**config.mk**
```make
export PLATFORM = asap7
export DESIGN_NAME = clk_rst_seq_eth
export DESIGN_NICKNAME = d
export VERILOG_FILES = /design/src/rtl/eth_pkg.sv /design/src/rtl/sync_2ff_eth.sv /design/src/rtl/clk_rst_seq_eth.sv
export SDC_FILE = /design/constraint.sdc
export NUM_CORES = 1
export LEC_CHECK = 0
export BUFFER_PORTS_ARGS = -buffer_cell BUFx3_ASAP7_75t_R
export CAP_MARGIN = 0
export CORE_MARGIN = 1
export CORE_UTILIZATION = 44
export CORNER = TC
export DETAILED_ROUTE_END_ITERATION = 12
export GPL_ROUTABILITY_DRIVEN = 0
export PLACE_DENSITY_LB_ADDON = 0.2
export SYNTH_ARGS = -nofsm -noshare
export SYNTH_HDL_FRONTEND = slang
export SYNTH_SLANG_ARGS = --single-unit
```
**constraint.sdc**
```tcl
# times in ps, capacitances in fF
create_clock -name clk_in -period 1150 [get_ports clk_in]
set_input_delay 57.5 -clock clk_in [delete_from_list [all_inputs] [get_ports clk_in]]
set_output_delay 57.5 -clock clk_in [all_outputs]
set_load 2 [all_outputs]
```
**src/rtl/eth_pkg.sv**
```systemverilog
// Shared types for the Ethernet clock/reset sequencer: FSM state encoding and
// a small elaboration-time helper.
package eth_pkg;

  localparam int unsigned STATE_W = 3;

  typedef enum logic [STATE_W-1:0] {
    ST_MMCM_RST  = 3'd0,
    ST_WAIT_LOCK = 3'd1,
    ST_FILTER    = 3'd2,
    ST_RELEASE   = 3'd3,
    ST_RUN       = 3'd4,
    ST_FAULT     = 3'd5
  } seq_state_e;

  function automatic int unsigned max_u(input int unsigned a, input int unsigned b);
    return (a > b) ? a : b;
  endfunction

endpackage

```
**src/rtl/sync_2ff_eth.sv**
```systemverilog
// Two-flop synchroniser for a single asynchronous level, synchronously reset.
module sync_2ff_eth (
  input  logic clk,
  input  logic rst_n,
  input  logic d,
  output logic q
);

  logic meta;

  always_ff @(posedge clk) begin
    if (!rst_n) begin
      meta <= 1'b0;
      q    <= 1'b0;
    end else begin
      meta <= d;
      q    <= meta;
    end
  end

endmodule

```
**src/rtl/clk_rst_seq_eth.sv**
```systemverilog
// MMCM reset / lock-qualification sequencer with staggered per-channel reset
// release, bounded relock retries and a sticky fault state.
module clk_rst_seq_eth
  import eth_pkg::*;
#(
  parameter int unsigned NUM_CH             = 3,
  parameter int unsigned LOCK_FILT_CYC      = 1024,
  parameter int unsigned RST_PULSE_CYC      = 16,
  parameter int unsigned RELOCK_TIMEOUT_CYC = 65536,
  parameter int unsigned STAGGER_CYC        = 8,
  parameter int unsigned MAX_RETRY          = 3
) (
  input  logic                               clk_in,
  input  logic                               rst_in,
  input  logic                               mmcm_locked_in,
  input  logic                               sw_rst_req_in,
  output logic                               mmcm_rst_out,
  output logic [NUM_CH-1:0]                  ch_rst_n_out,
  output logic                               all_ready_out,
  output logic                               fault_out,
  output logic [$clog2(MAX_RETRY+1)-1:0]     retry_cnt_out,
  output logic [STATE_W-1:0]                 state_out
);

  localparam int unsigned RW      = $clog2(MAX_RETRY + 1);
  localparam int unsigned REL_END = NUM_CH * STAGGER_CYC;
  localparam int unsigned CNT_MAX = max_u(max_u(RST_PULSE_CYC, RELOCK_TIMEOUT_CYC),
                                          max_u(LOCK_FILT_CYC, REL_END));
  localparam int unsigned CW      = $clog2(CNT_MAX + 1);

  logic              lock_s;
  seq_state_e        state_q, state_d;
  logic [CW-1:0]     cnt_q, cnt_d, cnt_inc;
  logic [RW-1:0]     retry_q, retry_d, retry_inc;
  logic              fault_d;
  logic              mmcm_rst_d;
  logic              ready_d;
  logic [NUM_CH-1:0] ch_d;

  sync_2ff_eth u_lock_sync (
    .clk   (clk_in),
    .rst_n (rst_in),
    .d     (mmcm_locked_in),
    .q     (lock_s)
  );

  // One phase counter is shared by every state; it restarts on each transition.
  assign cnt_inc   = (cnt_q == CW'(CNT_MAX)) ? cnt_q : cnt_q + CW'(1);
  assign retry_inc = (retry_q == RW'(MAX_RETRY)) ? retry_q : retry_q + RW'(1);

  always_comb begin
    state_d = state_q;
    cnt_d   = cnt_q;
    retry_d = retry_q;
    fault_d = fault_out;

    case (state_q)
      ST_MMCM_RST: begin
        if (cnt_q >= CW'(RST_PULSE_CYC - 1)) begin
          state_d = ST_WAIT_LOCK;
          cnt_d   = '0;
        end else begin
          cnt_d = cnt_inc;
        end
      end
      ST_WAIT_LOCK: begin
        if (lock_s) begin
          state_d = ST_FILTER;
          cnt_d   = '0;
        end else if (cnt_q >= CW'(RELOCK_TIMEOUT_CYC - 1)) begin
          cnt_d   = '0;
          retry_d = retry_inc;
          state_d = (retry_inc >= RW'(MAX_RETRY)) ? ST_FAULT : ST_MMCM_RST;
        end else begin
          cnt_d = cnt_inc;
        end
      end
      ST_FILTER: begin
        if (!lock_s) begin
          state_d = ST_WAIT_LOCK;
          cnt_d   = '0;
        end else if (cnt_q >= CW'(LOCK_FILT_CYC - 1)) begin
          state_d = ST_RELEASE;
          cnt_d   = '0;
        end else begin
          cnt_d = cnt_inc;
        end
      end
      ST_RELEASE: begin
        if (!lock_s) begin
          state_d = ST_MMCM_RST;
          cnt_d   = '0;
        end else if (cnt_q >= CW'(REL_END)) begin
          state_d = ST_RUN;
          cnt_d   = '0;
          retry_d = '0;
        end else begin
          cnt_d = cnt_inc;
        end
      end
      ST_RUN: begin
        if (!lock_s) begin
          state_d = ST_MMCM_RST;
          cnt_d   = '0;
        end
      end
      ST_FAULT: begin
        fault_d = 1'b1;
      end
      default: begin
        state_d = ST_MMCM_RST;
        cnt_d   = '0;
      end
    endcase

    if (state_d == ST_FAULT) begin
      fault_d = 1'b1;
    end

    // Software request outranks every lock event evaluated above.
    if (sw_rst_req_in) begin
      state_d = ST_MMCM_RST;
      cnt_d   = '0;
      retry_d = '0;
      fault_d = 1'b0;
    end

    mmcm_rst_d = (state_d == ST_MMCM_RST);
    ready_d    = (state_d == ST_RUN);
    ch_d       = '0;
    for (int unsigned k = 0; k < NUM_CH; k++) begin
      ch_d[k] = (state_d == ST_RUN) ||
                ((state_d == ST_RELEASE) && (cnt_d >= CW'((k + 1) * STAGGER_CYC)));
    end
  end

  always_ff @(posedge clk_in) begin
    if (!rst_in) begin
      state_q       <= ST_MMCM_RST;
      cnt_q         <= '0;
      retry_q       <= '0;
      mmcm_rst_out  <= 1'b1;
      ch_rst_n_out  <= '0;
      all_ready_out <= 1'b0;
      fault_out     <= 1'b0;
    end else begin
      state_q       <= state_d;
      cnt_q         <= cnt_d;
      retry_q       <= retry_d;
      mmcm_rst_out  <= mmcm_rst_d;
      ch_rst_n_out  <= ch_d;
      all_ready_out <= ready_d;
      fault_out     <= fault_d;
    end
  end

  assign state_out     = state_q;
  assign retry_cnt_out = retry_q;

endmodule

```
**asap7_excerpts/config.mk**
```make
# From asap7/config.mk (excerpt)
# A value set with ?= is a default, which the design's own settings replace.
export DONT_USE_CELLS          = *x1p*_ASAP7* *xp*_ASAP7*
export DONT_USE_CELLS          += SDF* ICG*
export IO_PLACER_H             ?= M4
export IO_PLACER_V             ?= M5
export MIN_ROUTING_LAYER       ?= M2
export MIN_CLK_ROUTING_LAYER   ?= M4
export MAX_ROUTING_LAYER       ?= M7
```
**asap7_excerpts/tech.lef**
```lef
# From asap7/lef/asap7_tech_1x_201209.lef (excerpt)
LAYER M2
  TYPE ROUTING ;
  DIRECTION HORIZONTAL ;
  WIDTH 0.018 ;
  PITCH 0.045 0.036 ;
END M2
LAYER M3
  TYPE ROUTING ;
  DIRECTION VERTICAL ;
  PITCH 0.036 ;
  WIDTH 0.018 ;
END M3
LAYER M4
  TYPE ROUTING ;
  DIRECTION HORIZONTAL ;
  PITCH 0.048 ;
  WIDTH 0.024 ;
END M4
LAYER M5
  TYPE ROUTING ;
  DIRECTION VERTICAL ;
  PITCH 0.048 ;
  WIDTH 0.024 ;
END M5
LAYER M6
  TYPE ROUTING ;
  DIRECTION HORIZONTAL ;
  PITCH 0.064 ;
  WIDTH 0.032 ;
END M6
LAYER M7
  TYPE ROUTING ;
  DIRECTION VERTICAL ;
  PITCH 0.064 ;
  WIDTH 0.032 ;
  TYPE ROUTING ;
  DIRECTION VERTICAL ;
END M7
# From asap7/lef/asap7sc7p5t_28_R_1x_220121a.lef (excerpt)
SITE asap7sc7p5t
  CLASS CORE ;
  SIZE 0.054 BY 0.270 ;
END asap7sc7p5t
```
**asap7_excerpts/setRC.tcl**
```tcl
# From asap7/setRC.tcl (excerpt)
# Resistance in kohm and capacitance in fF, per um of wire. Final timing uses extracted values instead.
set_layer_rc -layer M2 -resistance 4.62311E-02 -capacitance 1.84542E-01
set_layer_rc -layer M3 -resistance 3.63251E-02 -capacitance 1.53955E-01
set_layer_rc -layer M4 -resistance 2.03083E-02 -capacitance 1.89434E-01
set_layer_rc -layer M5 -resistance 1.93005E-02 -capacitance 1.71593E-01
set_layer_rc -layer M6 -resistance 1.18619E-02 -capacitance 1.76146E-01
set_layer_rc -layer M7 -resistance 1.25311E-02 -capacitance 1.47030E-01
set_wire_rc -signal -resistance 3.23151E-02 -capacitance 1.73323E-01
set_wire_rc -clock -resistance 5.13971E-02 -capacitance 1.44549E-01
```
**asap7_excerpts/cells.lib**
```liberty
/* Excerpt of the cell library that the flow read, with its values unchanged. Cells: for some kinds
   of gate, the type with the most total area after synthesis of the first run. Some cells of the
   worst setup path after layout of the first run are included. Some of that path's arcs have their
   delay table, with only the index points near the path's slews and loads. Of an arc's conditions,
   only those that set its delay on the path are kept. All files have the units and conditions of
   the first. Other cells, attributes and tables are omitted. */
/* asap7/lib/NLDM/asap7sc7p5t_AO_RVT_TT_nldm_211120.lib.gz */
library (asap7sc7p5t_AO_RVT_TT_nldm_211120) {
  delay_model : table_lookup;
  capacitive_load_unit (1,ff);
  leakage_power_unit : "1pW";
  time_unit : "1ps";
  voltage_unit : "1V";
  nom_temperature : 25;
  nom_voltage : 0.7;
  operating_conditions (PVT_0P7V_25C) {
    process : 1;
    temperature : 25;
    voltage : 0.7;
  }
  lu_table_template (delay_template_7x7_x1) {
    variable_1 : input_net_transition;
    variable_2 : total_output_net_capacitance;
  }
  cell (AO211x2_ASAP7_75t_R) {
    area : 0.23328;
    pin (Y) {
      direction : output;
      function : "(A1 * A2) + (B) + (C)";
      timing () {
        related_pin : "C";
        timing_sense : positive_unate;
        timing_type : combinational;
        when : "(A1 * !A2 * !B)";
        cell_fall (delay_template_7x7_x1) {
          index_1 ("20, 40");
          index_2 ("5.76, 11.52");
          values ( \
            "36.0272, 46.1284", \
            "41.3551, 51.4676" \
          );
        }
      }
    }
    pin (A1) {
      direction : input;
      capacitance : 0.904652;
    }
    pin (A2) {
      direction : input;
      capacitance : 0.85239;
    }
    pin (B) {
      direction : input;
      capacitance : 0.820134;
    }
    pin (C) {
      direction : input;
      capacitance : 0.859869;
    }
  }
}
/* asap7/lib/NLDM/asap7sc7p5t_INVBUF_RVT_TT_nldm_220122.lib.gz */
library (asap7sc7p5t_INVBUF_RVT_TT_nldm_211120) {
  cell (INVx1_ASAP7_75t_R) {
    area : 0.04374;
    leakage_power () {
      value : 51.1588;
    }
    pin (Y) {
      direction : output;
      function : "!A";
    }
    pin (A) {
      direction : input;
      capacitance : 0.619928;
    }
  }
}
/* asap7/lib/NLDM/asap7sc7p5t_OA_RVT_TT_nldm_211120.lib.gz */
library (asap7sc7p5t_OA_RVT_TT_nldm_211120) {
  lu_table_template (delay_template_7x7_x1) {
    variable_1 : input_net_transition;
    variable_2 : total_output_net_capacitance;
  }
  cell (OA211x2_ASAP7_75t_R) {
    area : 0.11664;
    pin (Y) {
      direction : output;
      function : "(A1 * B * C) + (A2 * B * C)";
      timing () {
        related_pin : "C";
        timing_sense : positive_unate;
        timing_type : combinational;
        when : "(A1 * A2 * B)";
        cell_fall (delay_template_7x7_x1) {
          index_1 ("20, 40");
          index_2 ("1.44, 2.88, 5.76");
          values ( \
            "42.104, 46.1781, 52.5883", \
            "49.774, 53.8421, 60.2916" \
          );
        }
      }
    }
    pin (A1) {
      direction : input;
      capacitance : 0.488092;
    }
    pin (A2) {
      direction : input;
      capacitance : 0.516908;
    }
    pin (B) {
      direction : input;
      capacitance : 0.393812;
    }
    pin (C) {
      direction : input;
      capacitance : 0.404454;
    }
  }
  cell (OA21x2_ASAP7_75t_R) {
    area : 0.10206;
    leakage_power () {
      value : 177.822;
    }
    pin (Y) {
      direction : output;
      function : "(A1 * B) + (A2 * B)";
      timing () {
        related_pin : "A1";
        timing_sense : positive_unate;
        timing_type : combinational;
        cell_fall (delay_template_7x7_x1) {
          index_1 ("40, 80");
          index_2 ("5.76, 11.52, 23.04");
          values ( \
            "41.5246, 51.5884, 70.4543", \
            "48.804, 59.0562, 78.017" \
          );
        }
      }
    }
    pin (A1) {
      direction : input;
      capacitance : 0.554684;
    }
    pin (A2) {
      direction : input;
      capacitance : 0.584891;
    }
    pin (B) {
      direction : input;
      capacitance : 0.572654;
    }
  }
  cell (OA31x2_ASAP7_75t_R) {
    area : 0.2187;
    pin (Y) {
      direction : output;
      function : "(A1 * B1) + (A2 * B1) + (A3 * B1)";
      timing () {
        related_pin : "A3";
        timing_sense : positive_unate;
        timing_type : combinational;
        cell_fall (delay_template_7x7_x1) {
          index_1 ("20, 40");
          index_2 ("1.44, 2.88");
          values ( \
            "27.7707, 31.3022", \
            "32.913, 36.5482" \
          );
        }
      }
    }
    pin (A1) {
      direction : input;
      capacitance : 0.881756;
    }
    pin (A2) {
      direction : input;
      capacitance : 0.886317;
    }
    pin (A3) {
      direction : input;
      capacitance : 1.06364;
    }
    pin (B1) {
      direction : input;
      capacitance : 0.5018;
    }
  }
}
/* asap7/lib/NLDM/asap7sc7p5t_SEQ_RVT_TT_nldm_220123.lib */
library (asap7sc7p5t_SEQ_RVT_TT_nldm_220123) {
  lu_table_template (delay_template_7x7) {
    variable_1 : input_net_transition;
    variable_2 : total_output_net_capacitance;
  }
  cell (DFFHQNx1_ASAP7_75t_R) {
    area : 0.2916;
    leakage_power () {
      value : 229.737;
    }
    pin (QN) {
      direction : output;
      function : "IQN";
      timing () {
        related_pin : "CLK";
        timing_sense : non_unate;
        timing_type : rising_edge;
        cell_fall (delay_template_7x7) {
          index_1 ("20, 40, 80");
          index_2 ("5.76, 11.52");
          values ( \
            "76.3841, 97.0178", \
            "82.014, 102.663", \
            "89.7627, 110.403" \
          );
        }
      }
    }
    pin (CLK) {
      direction : input;
      capacitance : 0.474736;
    }
    pin (D) {
      direction : input;
      capacitance : 0.558822;
    }
    ff (IQN,IQNN) {
      clocked_on : "CLK";
      next_state : "!D";
    }
  }
}
/* asap7/lib/NLDM/asap7sc7p5t_SIMPLE_RVT_TT_nldm_211120.lib.gz */
library (asap7sc7p5t_SIMPLE_RVT_TT_nldm_211120) {
  lu_table_template (delay_template_7x7_x1) {
    variable_1 : input_net_transition;
    variable_2 : total_output_net_capacitance;
  }
  cell (AND2x2_ASAP7_75t_R) {
    area : 0.08748;
    leakage_power () {
      value : 149.786;
    }
    pin (Y) {
      direction : output;
      function : "(A * B)";
    }
    pin (A) {
      direction : input;
      capacitance : 0.483326;
    }
    pin (B) {
      direction : input;
      capacitance : 0.526322;
    }
  }
  cell (OR3x1_ASAP7_75t_R) {
    area : 0.08748;
    leakage_power () {
      value : 98.7865;
    }
    pin (Y) {
      direction : output;
      function : "(A) + (B) + (C)";
    }
    pin (A) {
      direction : input;
      capacitance : 0.591509;
    }
    pin (B) {
      direction : input;
      capacitance : 0.553062;
    }
    pin (C) {
      direction : input;
      capacitance : 0.553348;
    }
  }
  cell (OR4x1_ASAP7_75t_R) {
    area : 0.10206;
    pin (Y) {
      direction : output;
      function : "(A) + (B) + (C) + (D)";
      timing () {
        related_pin : "D";
        timing_sense : positive_unate;
        timing_type : combinational;
        cell_fall (delay_template_7x7_x1) {
          index_1 ("20, 40, 80");
          index_2 ("2.88, 5.76, 11.52");
          values ( \
            "50.2253, 61.2706, 80.98", \
            "53.5922, 64.6341, 84.3385", \
            "58.8766, 70.0989, 89.9795" \
          );
        }
      }
    }
    pin (A) {
      direction : input;
      capacitance : 0.596175;
    }
    pin (B) {
      direction : input;
      capacitance : 0.551855;
    }
    pin (C) {
      direction : input;
      capacitance : 0.547777;
    }
    pin (D) {
      direction : input;
      capacitance : 0.567232;
    }
  }
}
```
# Cells and area after synthesis of the first run, for the excerpt's cell types
# synth_cell_usage
cell_type	n	total_area_um2
DFFHQNx1	30	8.748
AND2x2	25	2.187
INVx1	34	1.487
OR3x1	17	1.487
OA21x2	13	1.327
OA211x2	8	0.933
OR4x1	7	0.714
AO211x2	1	0.233
OA31x2	1	0.219
types not in the excerpt (16)	94	9.492
total	230	26.827

# Slew, load and delay along the final worst setup path of the first run
# With extracted wires. A load is pins plus wire; the timer also models wire resistance, so a delay can differ from the table's value at that load.
# layout_path_start
path_kind	reg-to-reg
launch_clk_at_ps	49.4
# layout_path_arcs
cell_type	arc	edge_in_out	wire_delay_in_ps	in_slew_ps	fanout	load_fF	cell_delay_ps	out_arrival_ps
DFFHQNx1	CLK->QN	rise->fall	0.0	29.0	9	6.98	82.8	132.2
OR5x1	B->Y	fall->fall	1.1	63.5	4	3.16	65.4	198.7
OR4x1	D->Y	fall->fall	0.4	35.0	8	6.09	64.5	263.6
OA21x2	A1->Y	fall->fall	0.5	52.2	8	6.16	44.1	308.2
AO211x2	C->Y	fall->fall	0.7	28.6	14	9.11	43.1	352.0
OA211x2	C->Y	fall->fall	0.9	39.7	1	0.52	47.0	399.9
OR5x1	B->Y	fall->fall	0.0	14.1	1	0.75	42.4	442.4
OR3x1	A->Y	fall->fall	0.0	16.1	2	1.96	34.1	476.5
OA31x2	A3->Y	fall->fall	0.3	21.0	1	0.59	25.9	502.8
# layout_capture
arrival_ps	502.8
t_required_ps	1197.5
path_slack_ps	694.6

==> impl_metrics.ini, run 1 <==
[clock_network]
clkSinkCount = 30
h-tree-depth = 2
cts_setup_buffers = 0
numCtsBuffers = 5
ctsHoldBuffers = 0
clk_pin_slew_ps = 30
cts-root-buf = BUFx2
cts.path.max_buffers = 2
clkLatencyLatePin_ps = 50
cts.repair.resized = 0
cts_tree = done

[synth]
yosysTopAreaCellShare_pct = 32.6
synth_most_common_cell = INVx1
synth.area.top_cells = DFFHQNx1 (33%), AND2x2 (8.2%), INVx1 (5.5%), OR3x1 (5.5%), OA21x2 (4.9%)
netlist-cell-type-count = 25
yosys.area.top_type = DFFHQNx1
synthTopCellsByCount = INVx1 (34), DFFHQNx1 (30), AND2x2 (25), OR3x1 (17), AO21x1 (14)
synth-async-reset-ratio_pct = 0
yosysWarnings = 1
synthesis.nets = 234
ys_seq_area_share_pct = 32.6
synth-seq-cells = 30
syn_area_per_cell_um2 = 0.117
syn_inst = 230
synth_flop_cell = DFFHQNx1
syn-cell-area_um2 = 26.8

[finish]
final_cells = 297
area_growth_pct = 9.67
fin_util_pct = 50.0
n_fill_cell = 332
fin_nets = 244
antenna_cells = 0
drive_gt1_share_pct = 33.6

[timing]
final-max-slew-violation-count = 0
clock_skew_ps = 4.42
worstMarginPinSlew_ps = 110
hold_viol = 0
relSlewSlack_pct = 65.7
fin_crit_sh_pct = 39.6
worst_slack_ps = 695
fmax_mhz = 2200
rsz0062_at_grt = no
setup_viol = 0
tns_ps = 0
period_minus_slack_ps = 455

[die]
core_area_um2 = 58.8
die-height_um = 9.81
rows = 28
io_pins = 15
start_util_pct = 45.6
fp.dieW_um = 9.81
die-area_um2 = 96.2

[worst_setup_path]
worstSetupStartpointType = register
crit_arrival_ps = 503
worstPathRequired_ps = 1197
crit_fanout = 14
r2r_start = cnt_q[4]$_SDFF_PN0_
critical_path_class = reg2reg
cp-end-kind = register
cp-startpoint = cnt_q[4]$_SDFF_PN0_

[placed_design]
io_buffers = 14
dp_hpwl_um = 355
dpl.cell_count = 289
pre_cts_slack_ps = 704

[power_and_ir_drop]
ir_drop_v = 0.000485
power_w = 0.0000541
leakagePower_nw = 30.6
powerDensity_nw_per_um2 = 1840

[detailed_routing]
dr.pass1.iters = 2
wl_per_cell_um = 1.60
drtAntennaViolNets = 0
drt-total-wl_um = 476
num_vias = 1981
viasPerCell = 6.67
first_iter_violations = 12
drcViolationCount = 0

[worst_hold_path]
hp-class = in2reg
min_from = mmcm_locked_in

[grt]
grt_overflow = 0
grt_max_degree = 17
grt_pass1_wl_um = 790
grt_pass1_vias = 1771
grt_util_all_layers_pct = 6.31

[outcome]
status = finished clean

[job]
timing.max_cap.violations = 0
==> routing by layer <==
layer | up-vias | wire length, um | track usage, %
M7 | - | 0 | 0
M4 | 15 | 31 | 2.01
M3 | 83 | 229 | 12.0
M6 | 0 | 0 | 0
M5 | 0 | 13 | 2.10
M2 | 1066 | 201 | 14.6
M1 | 817 | - | -
==> power by group <==
group | internal, W | leakage [nW] | switching [W] | total, W
sequential | 0.0000308 | 6.57 | 0.000000198 | 0.0000310
combinational | 0.000000851 | 23.2 | 0.00000121 | 0.00000208
clock | 0.0000105 | 0.853 | 0.0000106 | 0.0000210
total | 0.0000421 | 30.6 | 0.0000120 | 0.0000541
==> per-stage QoR <==
step           area, um^2  hold WS [ps]
4_1_cts              29.4          19.2
6_report             29.4          20.2
2_1_floorplan        26.8          50.8
3_3_place_gp         28.7          52.7
5_1_grt              29.4          17.1
3_5_place_dp         28.7          53.0
==> cells in the final DEF (no fill, tap or decap), types with 7 or more instances in the layout <==
| cell type | instances |
|---|---|
| AND2x2 | 25 |
| AND3x1 | 11 |
| AO21x1 | 14 |
| BUFx3 | 14 |
| DFFHQNx1 | 30 |
| INVx1 | 34 |
| NAND2x1 | 9 |
| NOR2x1 | 10 |
| OA211x2 | 8 |
| OA21x2 | 13 |
| OR2x2 | 7 |
| OR3x1 | 17 |
| OR4x1 | 7 |
==> flip-flops by register name (all words and copies together), names as in the netlist <==
name              cells
cnt_q                17
ch_rst_n_out          3
state_out             3
retry_cnt_out         2
all_ready_out         1
fault_out             1
mmcm_rst_out          1
u_lock_sync.meta      1
u_lock_sync.q         1
==> worst paths after layout <==
check                                              endpoint  slack [ps]  cells after the start
worst min-delay path            u_lock_sync.meta$_SDFF_PN0_          20                      2
worst max register to register   ch_rst_n_out[0]$_SDFF_PN0_         695                      8
worst max-delay path             ch_rst_n_out[0]$_SDFF_PN0_         695                      8
worst min register to register       fault_out$_SDFFE_PP0P_          52                      1
==> cell families after synthesis <==
| group | Yosys count | share of synthesized area [%] |
|---|---|---|
| simple gates | 97 | 33.0 |
| compound gates | 54 | 22.7 |
| buf+inv | 45 | 9.35 |
| flops | 30 | 32.6 |
| xor+xnor | 4 | 2.39 |
==> worst max-delay path: stages (launching register included) <==
cell      delay (ps)
DFFHQNx1          83
OR5x1             65
OR4x1             65
OA21x2            44
AO211x2           43
OA211x2           47
OR5x1             42
OR3x1             34
OA31x2            26
==> area by class of cell <==
type | instances | area (um^2) | area share [%]
clock buffers | 8 | 0.758 | 2.58
multi-input cells | 155 | 15.6 | 52.9
flip-flops and latches | 30 | 8.75 | 29.7
repair buffers | 14 | 1.22 | 4.16
well taps | 56 | 1.63 | 5.55
inverters | 34 | 1.49 | 5.05
No activity file was read; power rests on OpenSTA's default activity.
==> run 2: changes to the inputs <==
clock period = 383 ps   (was 1150 ps; I/O delays follow)
==> impl_metrics.ini, run 2 (synthesis gave the netlist of run 1 again) <==
[outcome]
status = finished clean

[grt]
grt_pass1_wl_um = 860
grt_overflow = 0
grt_util_all_layers_pct = 6.94
grt_pass1_vias = 1935
grt_max_degree = 17

[worst_hold_path]
holdPathEnd = cnt_q[16]$_SDFF_PN0_
hp-class = in2reg
whs_path_depth = 3
min_from = rst_in

[clock_network]
clkSinkCount = 30
h-tree-depth = 2
cts_tree = done
cts.path.max_buffers = 2
clkLatencyLatePin_ps = 50
clk_pin_slew_ps = 27
numCtsBuffers = 5
cts-root-buf = BUFx2

[worst_setup_path]
reg2reg_depth = 9
critical_path_class = reg2reg
r2r-end = ch_rst_n_out[0]$_SDFF_PN0_
cp-end-kind = register
crit_arrival_ps = 424
r2r_start = cnt_q[5]$_SDFF_PN0_
crit_fanout = 4
worstPathRequired_ps = 429
ff2ff_setup_slack_ps = 5
worstSetupStartpointType = register

[timing]
tns_ps = 0
period_minus_slack_ps = 378
hold_viol = 0
fmax_mhz = 2640
clock_skew_ps = 3.81
rsz0062_at_grt = no
worstMarginPinSlew_ps = 107
relSlewSlack_pct = 66.4
final-max-slew-violation-count = 0
setup_viol = 0
fin_crit_sh_pct = 98.7

[die]
io_pins = 15
die-area_um2 = 96.2
core_area_um2 = 58.8
die-height_um = 9.81
rows = 28
start_util_pct = 45.6
fp.dieW_um = 9.81

[detailed_routing]
drt-total-wl_um = 521
wl_per_cell_um = 1.56
first_iter_violations = 12
dr.pass1.iters = 3
num_vias = 2158
viasPerCell = 6.48
drtAntennaViolNets = 0
drcViolationCount = 0

[power_and_ir_drop]
leakagePower_nw = 37.9
ir_drop_v = 0.000993
p_seq_share_pct = 63.0
p_switching_w = 0.0000335
powerDensity_nw_per_um2 = 4550
swShare_pct = 22.7
power_w = 0.000148
power.internal_w = 0.000114
pwr-share-clk_pct = 32.1
combPwrFrac_pct = 4.9

[placed_design]
dpl-instance-area_um2 = 31.3
dp_hpwl_um = 401
dpl.cell_count = 318
io_buffers = 14

[finish]
final_cells = 333
design_area_um2 = 32.5
largest_register_ff_count = 17
final_cell_mix = BUFx3 (46), INVx1 (34), DFFHQNx1 (30), AND2x2 (25), OR3x1 (17)
fin_nets = 281
area_growth_pct = 21.1
final_common_cell = BUFx3
antenna_cells = 0
largest_register = cnt_q
drive_gt1_share_pct = 42.2

[job]
timing.max_cap.violations = 0
run 2: cell count changes in the layout (fill, tap and decap cells not counted), sizes merged:
cell and delta:
BUF +36
run 2: power groups by stage:
stage	clock (W)	sequential (W)	combinational, W
2_1_floorplan	0	0.0000971	0.00000482
3_5_place_dp	0	0.0000970	0.00000677
6_report	0.0000474	0.0000930	0.00000729
3_3_place_gp	0	0.0000970	0.00000677
5_1_grt	0.0000506	0.0000930	0.00000770
4_1_cts	0.0000482	0.0000930	0.00000730
run 2: per-stage QoR:
stage	util, %	hold WS [ps]	setup slack [ps]
final	55.3	15.7	4.84
after global routing	55.3	14.0	0.0406
after CTS	55.0	14.7	1.04
after detailed placement	53.2	40.8	0.963
after global placement	53.2	40.5	4.78
after floorplan	-	21.0	-13.7
run 2: critical path, stage by stage (launching register included):
cell      delay, ps
DFFHQNx1         57
OR5x1            54
OR4x1            46
BUFx6f           24
OR2x2            25
OA211x2          35
AO221x1          33
OR5x1            39
OR3x1            34
OA31x2           26
run 2: cell type report:
type | count | area, um^2
flip-flops and latches | 30 | 8.75
repair buffers | 51 | 4.53
inverters | 34 | 1.49
well taps | 56 | 1.63
fillers | 328 | 26.3
multi-input cells | 155 | 15.6
clock buffers | 7 | 0.510
run 2: timing repair:
action / in CTS / in global routing
endpoints found under the setup margin: 2 / 3
endpoints found under the hold margin: 3 / 0
hold buffers: 3 / 0
resized for setup: 0 / 2
setup buffers: 4 / 1
pin swaps: 0 / 5
run 2: worst max path at each step:
stage / start / end / slack [ps] / cells past startpoint
after floorplan: cnt_q[4]$_SDFF_PN0_ / ch_rst_n_out[0]$_SDFF_PN0_ / -14 / 10
after global placement: cnt_q[6]$_SDFF_PN0_ / ch_rst_n_out[0]$_SDFF_PN0_ / 5 / 9
after detailed placement: cnt_q[6]$_SDFF_PN0_ / ch_rst_n_out[0]$_SDFF_PN0_ / 1 / 9
after CTS: cnt_q[7]$_SDFF_PN0_ / ch_rst_n_out[0]$_SDFF_PN0_ / 1 / 9
after global routing: cnt_q[5]$_SDFF_PN0_ / ch_rst_n_out[0]$_SDFF_PN0_ / 0.04 / 9
final: cnt_q[5]$_SDFF_PN0_ / ch_rst_n_out[0]$_SDFF_PN0_ / 5 / 9
run 2: metal layers:
layer  up-vias  wire length [um]  global-route usage (%)
M1         890                 -                       -
M2        1150               205                    15.7
M3         100               260                    13.8
M4          18                41                    2.01
M5           0                13                    2.10
M6           0                 0                       0
M7           -                 0                       0
==> run 3: changes to the inputs <==
CTS_BUF_LIST = BUFx8_ASAP7_75t_R   (was default)
==> impl_metrics.ini, run 3 (synthesis gave the netlist of run 1 again) <==
[outcome]
status = finished clean

[grt]
grt_pass1_wl_um = 859
grt_pass1_vias = 1936
grt_overflow = 0
grt_util_all_layers_pct = 6.88
grt_max_degree = 17

[finish]
final_cell_mix = BUFx3 (45), INVx1 (36), DFFHQNx1 (30), AND2x2 (25), OR3x1 (17)
area_growth_pct = 21.4
final_common_cell = BUFx3
fin_nets = 277
drive_gt1_share_pct = 40.7
largest_register = cnt_q
final_cells = 329
largest_register_ff_count = 17
antenna_cells = 0
n_fill_cell = 325

[worst_setup_path]
ff2ff_setup_slack_ps = 3
worstPathRequired_ps = 424
reg2reg_depth = 9
crit_fanout = 4
crit_chain = OR5x1 -> OR4x1 -> BUFx6f -> OR2x2 -> OA211x2 -> AO221x1 -> OR5x1 -> OR3x1 -> OA31x2
critical_path_class = reg2reg
crit_path_frequent_cell = OR5x1
r2r_start = cnt_q[7]$_SDFF_PN0_
critPathMaxStageDelay_ps = 56
r2r-end = ch_rst_n_out[0]$_SDFF_PN0_
worstSetupStartpointType = register
crit_arrival_ps = 421
slowest_stage = DFFHQNx1
cp-end-kind = register

[timing]
relSlewSlack_pct = 66.3
clock_skew_ps = 2.27
final-max-slew-violation-count = 0
hold_viol = 0
period_minus_slack_ps = 380
setup_viol = 0
fin_crit_sh_pct = 99.2
tns_ps = 0
rsz0062_at_grt = yes
worstMarginPinSlew_ps = 108
hold-worst-slack_ps = 5.21
fmax_mhz = 2630

[power_and_ir_drop]
powerDensity_nw_per_um2 = 5450
power_w = 0.000177
p_switching_w = 0.0000353
swShare_pct = 19.9
leakagePower_nw = 37.9
pwr-share-clk_pct = 42.9
ir_drop_v = 0.00164
combPwrFrac_pct = 3.9
p_seq_share_pct = 53.2
power.internal_w = 0.000142

[die]
die-height_um = 9.81
rows = 28
fp.dieW_um = 9.81
die-area_um2 = 96.2
start_util_pct = 45.6
core_area_um2 = 58.8
io_pins = 15

[detailed_routing]
drt-total-wl_um = 520
wl_per_cell_um = 1.58
viasPerCell = 6.50
dr.pass1.iters = 3
drtAntennaViolNets = 0
drcViolationCount = 0
num_vias = 2137
first_iter_violations = 30

[clock_network]
cts-root-buf = BUFx8
clkSinkCount = 30
numCtsBuffers = 5
cts.path.max_buffers = 2
cts_tree = done
h-tree-depth = 2
clkLatencyLatePin_ps = 46
clk_pin_slew_ps = 14
cts.repair.resized = 0

[worst_hold_path]
whs_path_depth = 2
hp-class = in2reg
min_from = rst_in
holdPathEnd = cnt_q[16]$_SDFF_PN0_

[placed_design]
io_buffers = 14
dpl.cell_count = 318
dp_hpwl_um = 401

[job]
timing.max_cap.violations = 0
## run 3: layout make-up
type	instances	area (um^2)	share of cell area [%]
Inverter	34	1.49	4.57
Timing Repair Buffer	47	4.16	12.8
Sequential cell	30	8.75	26.9
Clock inverter	2	0.0875	0.269
Multi-Input combinational cell	155	15.6	47.8
Clock buffer	5	0.875	2.69
Tap cell	56	1.63	5.02
## run 3: routing by layer
layer  global-route usage (%)  wire length, um  vias to the layer above
M7                          0                0                        -
M6                          0                0                        0
M5                       1.97               12                        0
M4                       1.89               41                       16
M3                       13.7              260                       96
M2                       15.7              206                     1143
M1                          -                -                      882
## run 3: critical path, delay by kind of cell, from the launching register on
kind | cells | cell delay (ps)
compound gates | 3 | 94
buf+inv | 1 | 24
flops | 1 | 56
simple gates | 5 | 199
## run 3: worst max-delay path by stage
| stage | cells after the start | slack, ps | to | startpoint |
|---|---|---|---|---|
| after global placement | 9 | 5 | ch_rst_n_out[0]$_SDFF_PN0_ | cnt_q[6]$_SDFF_PN0_ |
| after floorplan | 10 | -14 | ch_rst_n_out[0]$_SDFF_PN0_ | cnt_q[4]$_SDFF_PN0_ |
| after global routing | 9 | -3 | ch_rst_n_out[0]$_SDFF_PN0_ | cnt_q[5]$_SDFF_PN0_ |
| after detailed placement | 9 | 1 | ch_rst_n_out[0]$_SDFF_PN0_ | cnt_q[6]$_SDFF_PN0_ |
| after CTS | 9 | 3 | ch_rst_n_out[0]$_SDFF_PN0_ | cnt_q[7]$_SDFF_PN0_ |
| final | 9 | 3 | ch_rst_n_out[0]$_SDFF_PN0_ | cnt_q[7]$_SDFF_PN0_ |
## run 3: what timing repair did
action                     4_1_cts  5_1_grt
hold endpoints to repair         1        0
hold buffers                     1        0
setup buffers                    2        1
setup endpoints to repair        2        2
pin swaps                        1        3
## run 3: through the flow
stage	util (%)	setup WS, ps	instance area [um^2]
3_3_place_gp	53.2	4.78	31.3
3_5_place_dp	53.2	0.963	31.3
5_1_grt	55.4	-2.67	32.6
2_1_floorplan	-	-13.7	26.8
4_1_cts	55.2	2.64	32.5
6_report	55.4	3.10	32.6
## run 3: power by group through the flow
stage / combinational (W) / sequential, W / clock (W)
6_report: 0.00000693 / 0.0000944 / 0.0000761
5_1_grt: 0.00000735 / 0.0000943 / 0.0000797
4_1_cts: 0.00000696 / 0.0000944 / 0.0000770
3_3_place_gp: 0.00000677 / 0.0000970 / 0
3_5_place_dp: 0.00000677 / 0.0000970 / 0
2_1_floorplan: 0.00000482 / 0.0000971 / 0
